--- config.mk ---
export PLATFORM = ihp-sg13g2
export DESIGN_NAME = icache_fill_ctrl
export DESIGN_NICKNAME = d
export VERILOG_FILES = /design/src/rtl/icache_fill_ctrl.sv
export SDC_FILE = /design/constraint.sdc
export NUM_CORES = 1
export LEC_CHECK = 0
export BUFFER_PORTS_ARGS = -buffer_cell sg13g2_buf_2
export CORE_MARGIN = 20
export CORE_UTILIZATION = 50
export CTS_CLUSTER_SIZE = 4
export DETAILED_ROUTE_END_ITERATION = 10
export PLACE_DENSITY = 0.69
export SYNTH_ARGS = -nofsm -noshare
export SYNTH_HDL_FRONTEND = slang
export SYNTH_SLANG_ARGS = --single-unit
--- constraint.sdc ---
create_clock -name CLK -period 5.7 [get_ports CLK]
set_clock_uncertainty 0.05 [all_clocks]
set_input_delay 1.14 -clock CLK [delete_from_list [all_inputs] [get_ports CLK]]
set_output_delay 1.14 -clock CLK [all_outputs]
set_load 0.05 [all_outputs]
--- src/rtl/icache_fill_ctrl.sv ---
// Direct-mapped I-cache with a 4-word line fill. Hits are combinational; misses
// stall the core while the line is streamed in with overlapped issue/receive.
module icache_fill_ctrl #(
    parameter int NUM_LINES = 8,
    parameter int MEM_LAT   = 1
) (
    input  logic        CLK,
    input  logic        RSTn,
    input  logic        CORE_REQ,
    input  logic [11:0] CORE_ADDR,
    input  logic        FLUSH,
    output logic [31:0] CORE_INST,
    output logic        CORE_VALID,
    output logic        STALL,
    output logic        MEM_CSN,
    output logic [11:0] MEM_ADDR,
    input  logic [31:0] MEM_DI,
    output logic [15:0] HIT_CNT,
    output logic [15:0] MISS_CNT
);
    localparam int IW = $clog2(NUM_LINES);
    localparam int TW = 8 - IW;
    localparam int CW = $clog2(MEM_LAT + 5);

    typedef enum logic {S_IDLE, S_FILL} state_t;

    state_t                 r_state;
    logic [NUM_LINES-1:0]   r_valid;
    logic [TW-1:0]          r_tag  [NUM_LINES];
    logic [31:0]            r_data [NUM_LINES][4];
    logic [7:0]             r_base;
    logic [CW-1:0]          r_cnt;
    logic                   r_flush_pend;
    logic                   r_csn;
    logic [11:0]            r_addr;
    logic [15:0]            r_hit_cnt;
    logic [15:0]            r_miss_cnt;

    logic [IW-1:0]          w_idx;
    logic [TW-1:0]          w_tag;
    logic [1:0]             w_word;
    logic                   w_hit;
    logic                   w_miss;
    logic [IW-1:0]          w_fidx;
    logic                   w_cap;
    logic [1:0]             w_cap_word;
    logic                   w_last;
    logic                   w_unused;

    assign w_idx    = CORE_ADDR[IW+3:4];
    assign w_tag    = CORE_ADDR[11:IW+4];
    assign w_word   = CORE_ADDR[3:2];
    assign w_unused = ^CORE_ADDR[1:0];

    // A flush in the lookup cycle forces a miss even if the line looked valid.
    assign w_hit  = RSTn && (r_state == S_IDLE) && CORE_REQ && !FLUSH
                    && r_valid[w_idx] && (r_tag[w_idx] == w_tag);
    assign w_miss = RSTn && (r_state == S_IDLE) && CORE_REQ && !w_hit;

    assign CORE_VALID = w_hit;
    assign CORE_INST  = w_hit ? r_data[w_idx][w_word] : 32'h0;
    assign STALL      = RSTn && ((r_state == S_FILL) || w_miss);
    assign MEM_CSN    = r_csn;
    assign MEM_ADDR   = r_addr;
    assign HIT_CNT    = r_hit_cnt;
    assign MISS_CNT   = r_miss_cnt;

    // r_cnt is the FILL cycle number; word k arrives MEM_LAT cycles after its issue.
    assign w_fidx     = r_base[IW-1:0];
    assign w_cap      = (r_state == S_FILL) && (r_cnt >= CW'(MEM_LAT));
    assign w_cap_word = 2'(r_cnt - CW'(MEM_LAT));
    assign w_last     = (r_state == S_FILL) && (r_cnt == CW'(MEM_LAT + 3));

    always_ff @(posedge CLK or negedge RSTn) begin
        if (!RSTn) begin
            r_state      <= S_IDLE;
            r_valid      <= '0;
            r_base       <= '0;
            r_cnt        <= '0;
            r_flush_pend <= 1'b0;
            r_csn        <= 1'b1;
            r_addr       <= '0;
            r_hit_cnt    <= '0;
            r_miss_cnt   <= '0;
        end else begin
            case (r_state)
                S_IDLE: begin
                    if (FLUSH)
                        r_valid <= '0;
                    if (w_miss) begin
                        r_base  <= CORE_ADDR[11:4];
                        r_addr  <= {CORE_ADDR[11:4], 4'h0};
                        r_csn   <= 1'b0;
                        r_cnt   <= '0;
                        r_state <= S_FILL;
                        if (r_miss_cnt != 16'hFFFF)
                            r_miss_cnt <= r_miss_cnt + 16'd1;
                    end else if (w_hit) begin
                        if (r_hit_cnt != 16'hFFFF)
                            r_hit_cnt <= r_hit_cnt + 16'd1;
                    end
                end
                S_FILL: begin
                    r_cnt <= r_cnt + CW'(1);
                    if (FLUSH)
                        r_flush_pend <= 1'b1;
                    if (r_cnt < CW'(3)) begin
                        r_addr <= r_addr + 12'd4;
                        r_csn  <= 1'b0;
                    end else begin
                        r_csn  <= 1'b1;
                    end
                    if (w_last) begin
                        r_state      <= S_IDLE;
                        r_flush_pend <= 1'b0;
                        if (FLUSH || r_flush_pend)
                            r_valid <= '0;
                        else
                            r_valid[w_fidx] <= 1'b1;
                    end
                end
                default: r_state <= S_IDLE;
            endcase
        end
    end

    // Tag and data are qualified by the valid bits, so they need no reset.
    always_ff @(posedge CLK) begin
        if (w_cap)
            r_data[w_fidx][w_cap_word] <= MEM_DI;
        if (w_last)
            r_tag[w_fidx] <= r_base[7:IW];
    end

endmodule

-- After elaboration in Yosys (flattened, before gate mapping)
Memory sizes are Yosys's and may differ from the RTL's.
Cells that the tools add are included.
- bits of input ports: 48
- register bits: 66
- RAM bits: 1064
- word-level logic and storage cells: 90
- output and inout bits: 79
- memories kept: 2
- memories (memory ; depth ; bits a word ; read ports ; clocked after memory_dff ; write ports ; line ; RTL):
    r_data ; 8 ; 128 ; 1 ; 0 ; 1 ; 30 ; logic [31:0] r_data [NUM_LINES][4];
    r_tag ; 8 ; 5 ; 1 ; 0 ; 1 ; 29 ; logic [TW-1:0] r_tag [NUM_LINES];
- reduce and logical (&&, ||, !) cells: 22
- add/subtract/negate cells: 5
- order comparisons: 8
- bitwise operators: 5
- mux-type cells: 31
- equal/unequal tests: 8
- operators by type and width (kind ; count):
    128-bit two-way mux ; 1
    32-bit two-way mux ; 4
    32-bit binary-select mux with 2-bit select ; 1
    32-bit demux with 2-bit select ; 1
    16-bit by 1-bit adder with 16-bit output (second input constant) ; 2
    16-bit inequality test (second input constant) ; 2
    12-bit two-way mux ; 2
    8-bit two-way mux ; 3
    12-bit one-hot mux with 2 select lines ; 1
    8-bit one-hot mux with 2 select lines ; 1
    12-bit by 3-bit adder with 12-bit output (second input constant) ; 1
    1-bit logical AND ; 11
    1-bit two-way mux ; 11
    3-bit by 4-bit less-than comparator with 1-bit output (second input constant) ; 2
    8-bit OR ; 1
    2-bit AND reduction ; 4
    3-bit by 1-bit greater-or-equal comparator with 1-bit output (second input constant) ; 2
    3-bit greater-or-equal comparator (second input constant) ; 2
    2-bit inverter with 3-bit output ; 2
    3-bit one-hot mux with 2 select lines ; 1
    5-bit equality test ; 1
    2-bit by 1-bit inequality test with 1-bit output (second input constant) ; 2
    2-bit inequality test (second input constant) ; 2
    1-bit one-hot mux with 2 select lines ; 2
    14 further kinds ; 17

-- Logic depth before layout (Yosys ltp)
Gate-level depths: netlist of the first run.
- depth after elaboration: 10
- gate-level depth with buffers: 12
- depth with buffers taken out: 7

-- Worst setup path after synthesis of the first run
No wires, ideal clock.
- path kind: input to output
- start point: in CORE_ADDR[6]
- end point: out CORE_INST[11]
- cell stages on the path: 10
- buffers on the path: 4
- data arrival time: 2.592 ns
- required time: 4.510 ns
- path slack: 1.918 ns
- cell sequence: buf_8 -> buf_16 -> mux2_1 -> mux4_1 -> xnor2_1 -> nand4_1 -> or4_1 -> buf_4 -> buf_1 -> a21oi_1
- word-level cells in the longest chain between the ends: 5
- elaborated cells between the ends (all ways): 11
- classes of those cells: eq/ne (1); mux (6); reduce/logical (2); memory (2)
- ends and longest elaborated chain (item ; line ; RTL):
    from (decl) ; 10 ; input logic [11:0] CORE_ADDR,
    memory 8 x 128 bit / 1-bit binary-select mux with 3-bit select (equally long branches) ; n/a ;
    32-bit binary-select mux with 2-bit select / 1-bit two-way mux (equally long branches) ; 61, 57 ;
    32-bit two-way mux (implied by the code) / 1-bit logical AND (equally long branches) (2 in a row) ; 61, 57 ;
    32-bit two-way mux (*) ; 61 ; assign CORE_INST = w_hit ? r_data[w_idx][w_word] : 32'h0;
    to (decl) ; 12 ; output logic [31:0] CORE_INST,
Every way passes the cells marked *; elsewhere a longest branch is shown, timed or not. The select of a mux whose other input is x is not followed.

-- Worst setup path after layout of the first run
- start point: in CORE_ADDR[6]
- end point: out CORE_INST[6]
Same word-level chain as after synthesis.

==> out/qor.tcl, run 1 <==
set qor(result_of_the_run) {finished, violations left}
set qor(violations_in_the_final_reports) {fanout limit}
set qor(cts-root-buf) {sg13g2_buf_16}
set qor(tritoncts) {done}
set qor(finalMaxSlewViolations) 0
set qor(route.detailed.drc) 0
set qor(metal2_length_mm) 92.6
set qor(endpoints_failing_hold) 0
set qor(hold_end) {r_valid[5]}
set qor(design.portCount) 127
set qor(ir_drop_mv) 3.27
set qor(synth.distinct_cells) 36
set qor(post_dp_cell_area_um2) 104000
set qor(worst_pin_slew_ps) 1520
set qor(cp_data_required_time_ps) 4510
set qor(drt_first_pass_iters) 5
set qor(synth_sequential_area_ratio_pct) 58.2
set qor(final.setup.worst_slack_ps) 948
set qor(drt_wl_total_mm) 181
set qor(static-leakage-power_nw) 5230
set qor(area.growth.synth_to_final_pct) 28.4
set qor(detail_route.wl_per_cell_um) 35.5
set qor(portBuffers) 122
set qor(die-area_um2) 226000
set qor(placement.setup.worst_slack_ps) 917
set qor(layout_cell_share_with_drive_strength_beyond_1_pct) 11.0
set qor(worst_setup_path_end_kind) {primary output}
set qor(maximum_clock_insertion_buffer_count) 4
set qor(hold_startpoint) {r_valid[5]}
set qor(synth-seq-cells) 1128
set qor(antenna-diode-count) 0
set qor(syn-instance-count) 3457
set qor(cts_buffers) 363
set qor(setup.reg_to_reg.worst_slack_ps) 2820
set qor(die-width_um) 476
set qor(power-per-cell-area_nw_per_um2) 290
set qor(synth_largest_area_cell) {sg13g2_dfrbpq_1}
set qor(maxClockFrequency_ghz) 0.210
set qor(dp_hpwl_mm) 128
set qor(synthDominantCellAreaShare_pct) 58.2
set qor(wl_metal3_mm) 86.5
set qor(timing.max_slew.rel_slack_pct) 39.2
set qor(gp_congestion) 0.495
set qor(synthFlopType) {sg13g2_dfrbpq_1}
set qor(worstPathMaxFanout) 8
set qor(placedCellCount) 4694
set qor(grt-ovfl-total) 0
set qor(yosys-top-cells-count) {sg13g2_dfrbpq_1 (1128), sg13g2_mux2_1 (1122), sg13g2_mux4_1 (299)}
set qor(worst_skew_pair.late_latency_ps) 430
set qor(critPathLaunchType) {input port}
set qor(crit_type) {in -> out}
set qor(rr_worst_depth) 7
set qor(max_stage_delay_ps) 420
set qor(placementRows) 114
set qor(grtUsageTotal_pct) 10.2
set qor(ys.warnings.count) 1
set qor(setup_total_negative_slack_ps) 0
set qor(max-cap-violations) 0
set qor(yosys.cell_count.top_type) {sg13g2_dfrbpq_1}
set qor(core_um2) 188000
set qor(htree_num_levels) 6
set qor(rsz0062_at_grt) {no}
set qor(fin_crit_sh_pct) 83.4
set qor(worst_path_max_delay_cell) {sg13g2_buf_1}
set qor(drv_fanout) 1
set qor(setup-violations-final) 0
set qor(cpLargestDelayFamily) {buffers and inverters}
set qor(post_cts.resized_instances) 0
set qor(number_of_clock_sinks_seen_by_cts) 1128
set qor(synth_area_per_cell_um2) 27.5
set qor(layout.cells.non_filler) 5095
set qor(synth.top_cells.by_area) {sg13g2_dfrbpq_1 (58%), sg13g2_mux2_1 (21%), sg13g2_mux4_1 (12%)}
set qor(timing.critical_path.arrival_ps) 3560
set qor(final_period_minus_worst_setup_slack_ps) 4750
set qor(initial_utilization_pct) 50.6
set qor(critical_path_buf_inv_count) 7
set qor(min_path_type) {reg -> reg}
set qor(grt_pass1_wl_mm) 269
set qor(drt-vias-per-instance) 5.99
set qor(route.vias.total) 30500
set qor(metal4WireLength_mm) 1.89
set qor(vias_in_the_first_global_route) 34000
set qor(die_y_um) 476
set qor(ctsHoldBuffers) 0
set qor(num_tap_cells) 0
set qor(rr_endpoint) {r_data[5][24]}
set qor(maximum_number_of_pins_on_one_net_before_global_route_repair) 17
set qor(post-cts-setup-buffer-count) 0
set qor(number_of_antenna_violations_at_the_first_check_in_global_routing) 1
set qor(regToRegStartpoint) {r_state}
set qor(worst_hold_path_cells) 2
set qor(fin_area_um2) 122000
set qor(cts_clock_pin_slew_for_the_worst_setup_and_hold_paths_ps) 20
set qor(crit_path_frequent_cell) {sg13g2_buf_2}
set qor(first_iter_violations) 1097
set qor(worstPathCellList) {buf_2 > buf_1 > buf_2 > buf_2 > buf_1 > buf_1 > mux4_1 > mux4_1 > nand2_1 > a21oi_1 > buf_2}
set qor(final_antenna_net_count) 0
set qor(count_of_nets_after_finishing) 5107
set qor(synth.cell_area_um2) 95000
-- registers in the layout, summed over array words and instances (netlist names) --
register,cells
HIT_CNT,16
MEM_ADDR,10
MEM_CSN,1
MISS_CNT,16
r_base,8
r_cnt,3
r_data,1024
r_flush_pend,1
r_state,1
r_tag,40
r_valid,8
-- worst min-delay path: stages, from the launching register on --
cell and delay (ps):
sg13g2_dfrbpq_1 170, sg13g2_a21oi_1 50, sg13g2_nor2_1 30
-- power by group --
part | switching (W) | internal [W] | total [W]
clock network | 0.00347 | 0.0102 | 0.0137
registers | 0.00124 | 0.0157 | 0.0170
logic | 0.00171 | 0.00310 | 0.00481
-- placed cells by master, fill, tap and decap left out, types with 32 or more instances in the layout --
cell                n
sg13g2_tiehi     1064
sg13g2_mux4_1     299
sg13g2_nand2_1     77
sg13g2_a21oi_1     95
sg13g2_buf_16     401
sg13g2_mux2_1    1122
sg13g2_dfrbpq_1  1128
sg13g2_buf_1      438
sg13g2_buf_2      143
sg13g2_nor2_1      93
sg13g2_inv_1       32
-- metrics by stage --
| stage | power (W) | utilization, % | hold WS (ps) |
|---|---|---|---|
| floorplan | 0.0205 | - | 211 |
| global placement | 0.0216 | 55.3 | 223 |
| detailed placement | 0.0218 | 55.3 | 224 |
| CTS | 0.0355 | 65.0 | 230 |
| global route | 0.0365 | 65.0 | 238 |
| finish | 0.0354 | 65.0 | 232 |
-- worst max-delay path by stage --
stage	from	endpoint	slack [ps]	cells past startpoint
floorplan	CORE_ADDR[6]	CORE_INST[11]	1920	10
finish	CORE_ADDR[6]	CORE_INST[6]	950	11
global route	CORE_ADDR[6]	CORE_INST[12]	780	11
CTS	CORE_ADDR[6]	CORE_INST[6]	920	11
detailed placement	CORE_ADDR[6]	CORE_INST[12]	920	11
global placement	CORE_ADDR[6]	CORE_INST[12]	900	11
-- per-layer routing --
layer | GRT usage, % | up-vias | share of wire [%]
Metal1 | - | 16000 | -
Metal2 | 23.3 | 14200 | 51
Metal3 | 17.9 | 243 | 48
Metal4 | 0.0894 | 0 | 1.0
Metal5 | 0.00148 | - | 0
-- cell type report --
cell class              instances  area [µm²]
clock buffers                 401       18200
fillers                      7926       65600
inverters                      33         181
multi-input cells            1880       36100
flip-flops and latches       1128       55300
tie cells                    1066        7740
repair buffers                587        4570
-- logic make-up after synthesis --
kind of cell    after synthesis  share of synthesized area [%]
xor+xnor                     33                          0.504
buf+inv                     447                           3.87
simple gates                288                           2.64
mux                        1421                           33.4
other cells                   2                         0.0153
compound gates              138                           1.39
flops                      1128                           58.2
(Power assumes the default switching activity.)
==> inputs of run 2 (changes only) <==
--- a/config.mk
+++ b/config.mk
@@ -5,12 +5,13 @@
 export SDC_FILE = /design/constraint.sdc
 export NUM_CORES = 1
 export LEC_CHECK = 0
+export ABC_AREA = 1
 export BUFFER_PORTS_ARGS = -buffer_cell sg13g2_buf_2
 export CORE_MARGIN = 20
 export CORE_UTILIZATION = 50
 export CTS_CLUSTER_SIZE = 4
 export DETAILED_ROUTE_END_ITERATION = 10
-export PLACE_DENSITY = 0.69
+export PLACE_DENSITY = 0.71
 export SYNTH_ARGS = -nofsm -noshare
 export SYNTH_HDL_FRONTEND = slang
 export SYNTH_SLANG_ARGS = --single-unit
==> constraint.sdc (replaced) <==
create_clock -name CLK -period 4.01 [get_ports CLK]
set_clock_uncertainty 0.05 [all_clocks]
set_input_delay 0.802 -clock CLK [delete_from_list [all_inputs] [get_ports CLK]]
set_output_delay 0.802 -clock CLK [all_outputs]
set_load 0.05 [all_outputs]
==> run 2 against run 1 <==
Critical path type unchanged. Combinational power is 39% higher. First-iteration DRC count increased to 2.6 times the previous value. Worst hold slack improved by 0.68 ps. Area after synthesis up 4.1%. The run still ends with fanout limit unresolved. Sequential share of layout area fell by 2.0 points. Flip-flop and latch count did not move. Sequential power rose by 38%. Register-to-register slack lost 1300 ps. Die area up 3.8%. Via count grew 61%. Clock power rose by 42%.
==> out/qor.tcl, run 2 <==
set qor(worst_path_max_delay_cell) {sg13g2_buf_1}
set qor(worst_pin_slew_ps) 598 ;# -926 ps
set qor(power.sequential.fraction_pct) 47.3 ;# -0.6 points
set qor(drt_wl_total_mm) 225 ;# +24%
set qor(fin_crit_sh_pct) 92.9
set qor(crit_path_frequent_cell) {sg13g2_buf_1}
set qor(rsz0062_at_grt) {no}
set qor(first_iter_violations) 2894 ;# +160%
set qor(placementRows) 116 ;# +1.8%
set qor(endpoints_failing_hold) 0 ;# unchanged
set qor(clock_power_share_pct) 39.2 ;# +0.7 points
set qor(fin_area_um2) 128000 ;# +4.7%
set qor(final_period_minus_worst_setup_slack_ps) 3720
set qor(worstPathMaxFanout) 8 ;# unchanged
set qor(maximum_number_of_pins_on_one_net_before_global_route_repair) 17 ;# unchanged
set qor(metal4WireLength_mm) 9.74 ;# +420%
set qor(worst_setup_path_end_kind) {primary output}
set qor(metal2_length_mm) 114 ;# +23%
set qor(layout_cell_share_with_drive_strength_beyond_1_pct) 7.32 ;# -3.7 points
set qor(cts_buffers) 363 ;# unchanged
set qor(number_of_antenna_violations_at_the_first_check_in_global_routing) 0 ;# -1
set qor(synth_area_per_cell_um2) 15.4 ;# -44%
set qor(area.growth.synth_to_final_pct) 29.2
set qor(layout_common_cells) {sg13g2_o21ai_1 (1466), sg13g2_nand2_1 (1270), sg13g2_dfrbpq_1 (1128)}
set qor(ir_drop_mv) 12.0 ;# +270%
set qor(ys.warnings.count) 1 ;# unchanged
set qor(die-width_um) 485 ;# +1.9%
set qor(grtUsageTotal_pct) 12.0 ;# +1.8 points
set qor(cp_data_required_time_ps) 3160 ;# -1350 ps
set qor(synth.cell_area_um2) 98900 ;# +4.1%
set qor(yosys-top-cells-count) {sg13g2_o21ai_1 (1466), sg13g2_nand2_1 (1270), sg13g2_dfrbpq_1 (1128)}
set qor(max_stage_delay_ps) 290 ;# -130 ps
set qor(synthDominantCellAreaShare_pct) 55.9 ;# -2.3 points
set qor(maxClockFrequency_ghz) 0.268
set qor(result_of_the_run) {finished, violations left}
set qor(post_cts.resized_instances) 0 ;# unchanged
set qor(critical_path_buf_inv_count) 7 ;# unchanged
set qor(max-cap-violations) 0 ;# unchanged
set qor(die-area_um2) 235000 ;# +3.8%
set qor(number_of_clock_sinks_seen_by_cts) 1128 ;# unchanged
set qor(syn-instance-count) 6416 ;# +86%
set qor(setup-violations-final) 0 ;# unchanged
set qor(cts-root-buf) {sg13g2_buf_16}
set qor(post-cts-setup-buffer-count) 0 ;# unchanged
set qor(die_y_um) 485 ;# +1.9%
set qor(violations_in_the_final_reports) {fanout limit}
set qor(synth.top_cells.by_area) {sg13g2_dfrbpq_1 (56%), sg13g2_o21ai_1 (13%), sg13g2_nand2_1 (9.3%)}
set qor(cellInternalPower_w) 0.0391 ;# +35%
set qor(largest-register) {r_data}
set qor(cpLargestDelayFamily) {buffers and inverters}
set qor(drt-vias-per-instance) 5.93 ;# -0.89%
set qor(synth_largest_area_cell) {sg13g2_dfrbpq_1}
set qor(power-per-cell-area_nw_per_um2) 389 ;# +34%
set qor(critPathLaunchType) {input port}
set qor(route.detailed.drc) 0 ;# unchanged
set qor(worst_skew_pair.late_latency_ps) 440 ;# about the same
set qor(largest_register_ffs) 1024 ;# unchanged
set qor(synthFlopType) {sg13g2_dfrbpq_1}
set qor(drt_first_pass_iters) 5 ;# unchanged
set qor(switching_share_pct) 21.3 ;# +3.2 points
set qor(timing.max_slew.rel_slack_pct) 76.1 ;# +37 points
set qor(timing.critical_path.arrival_ps) 2870 ;# -690 ps
set qor(drv_fanout) 1 ;# unchanged
set qor(worstPathCellList) {buf_2 > buf_1 > buf_2 > buf_1 > buf_1 > buf_1 > a21oi_1 > o21ai_1 > nand3_1 > and3_1 > o21ai_1 > a21oi_1 > buf_2}
set qor(synth_sequential_area_ratio_pct) 55.9 ;# -2.3 points
set qor(power.share.combinational_pct) 13.5 ;# about the same
set qor(static-leakage-power_nw) 5230 ;# about the same
set qor(synth-seq-cells) 1128 ;# unchanged
set qor(switching_power_w) 0.0106 ;# +65%
set qor(detail_route.wl_per_cell_um) 27.3 ;# -23%
set qor(grt_pass1_wl_mm) 341 ;# +27%
set qor(layout_commonest_cell) {sg13g2_o21ai_1}
set qor(portBuffers) 122 ;# unchanged
set qor(grt-ovfl-total) 0 ;# unchanged
set qor(post_dp_cell_area_um2) 110000 ;# +5.6%
set qor(design.portCount) 127 ;# unchanged
set qor(setup_total_negative_slack_ps) 0 ;# unchanged
set qor(finalMaxSlewViolations) 0 ;# unchanged
set qor(route.vias.total) 49000 ;# +61%
set qor(htree_num_levels) 6 ;# unchanged
set qor(min_path_type) {reg -> reg}
set qor(vias_in_the_first_global_route) 47900 ;# +41%
set qor(count_of_nets_after_finishing) 8265 ;# +62%
set qor(num_tap_cells) 0 ;# unchanged
set qor(final_antenna_net_count) 0 ;# unchanged
set qor(biggestRegsByFlops) {r_data x1024, r_tag x40}
set qor(core_um2) 195000 ;# +3.9%
set qor(cts_clock_pin_slew_for_the_worst_setup_and_hold_paths_ps) 20 ;# about the same
set qor(yosys.cell_count.top_type) {sg13g2_o21ai_1}
set qor(gp_congestion) 0.480 ;# -2.9%
set qor(ctsHoldBuffers) 0 ;# unchanged
set qor(initial_utilization_pct) 50.8 ;# +0.11 points
set qor(wl_metal3_mm) 101 ;# +17%
set qor(maximum_clock_insertion_buffer_count) 4 ;# unchanged
set qor(dp_hpwl_mm) 162 ;# +26%
set qor(post-route-util_pct) 65.6 ;# +0.53 points
set qor(antenna-diode-count) 0 ;# unchanged
set qor(tritoncts) {done}
set qor(crit_type) {in -> out}
set qor(synth.distinct_cells) 31 ;# -14%
==> run 2: metal layers <==
layer | global-route usage, % | part of all wire (%)
Metal4 | 0.309 | 4.3
Metal2 | 28.8 | 51
Metal3 | 19.9 | 45
Metal5 | 0 | 0.025
==> run 2: worst min-delay path, stage by stage (launching register included) <==
cell,delay (ps)
sg13g2_dfrbpq_1,170
sg13g2_nand2_1,40
sg13g2_o21ai_1,40
==> run 2: power groups by stage <==
stage	clock [W]	sequential, W	combinational, W
3_5_place_dp	0	0.0235	0.00647
5_1_grt	0.0200	0.0239	0.00759
2_1_floorplan	0	0.0231	0.00496
6_report	0.0195	0.0235	0.00670
3_3_place_gp	0	0.0234	0.00621
4_1_cts	0.0195	0.0235	0.00662
==> run 2: through the flow <==
stage	setup slack, ps	instances	hold slack (ps)	power [W]
floorplan	691	7480	213	0.0281
global placement	260	7852	224	0.0296
detailed placement	245	7852	226	0.0300
CTS	216	8253	232	0.0496
global route	11.2	8253	243	0.0515
finish	285	8253	232	0.0497
==> run 2: final cells by class <==
type	count	area, µm²
Clock buffer	401	18200
Fill cell	9344	67100
Inverter	378	2060
Multi-Input combinational cell	4301	37000
Sequential cell	1128	55300
Tie cell	1066	7740
Timing Repair Buffer	979	7520
==> run 2: kinds of logic (layout without fill, tap and decap cells) <==
| kind of cell | after synthesis | in the layout | share of synthesized area [%] |
|---|---|---|---|
| flip-flops | 1128 | 1128 | 55.9 |
| multiplexers | 1 | 1 | 0.0183 |
| buffers and inverters | 985 | 1758 | 6.71 |
| XOR/XNOR | 22 | 22 | 0.323 |
| AO/OA/AOI/OAI | 1873 | 1873 | 17.2 |
| other | 2 | 1066 | 0.0147 |
| AND/OR/NAND/NOR | 2405 | 2405 | 19.8 |
==> run 2: path summary, 6_finish.rpt <==
| check | startpoint | end | slack, ps | cells past startpoint |
|---|---|---|---|---|
| setup / recovery | CORE_ADDR[4] | CORE_INST[9] | 290 | 13 |
| hold / removal | r_data[0][8] | r_data[0][8] | 230 | 2 |
| setup reg to reg | MISS_CNT[0] | MISS_CNT[2] | 1540 | 11 |
| hold reg to reg | r_data[0][8] | r_data[0][8] | 230 | 2 |
| max in group asynchronous | RSTn | r_valid[5] | 2540 | 4 |
| min in group asynchronous | RSTn | MISS_CNT[4] | 550 | 1 |
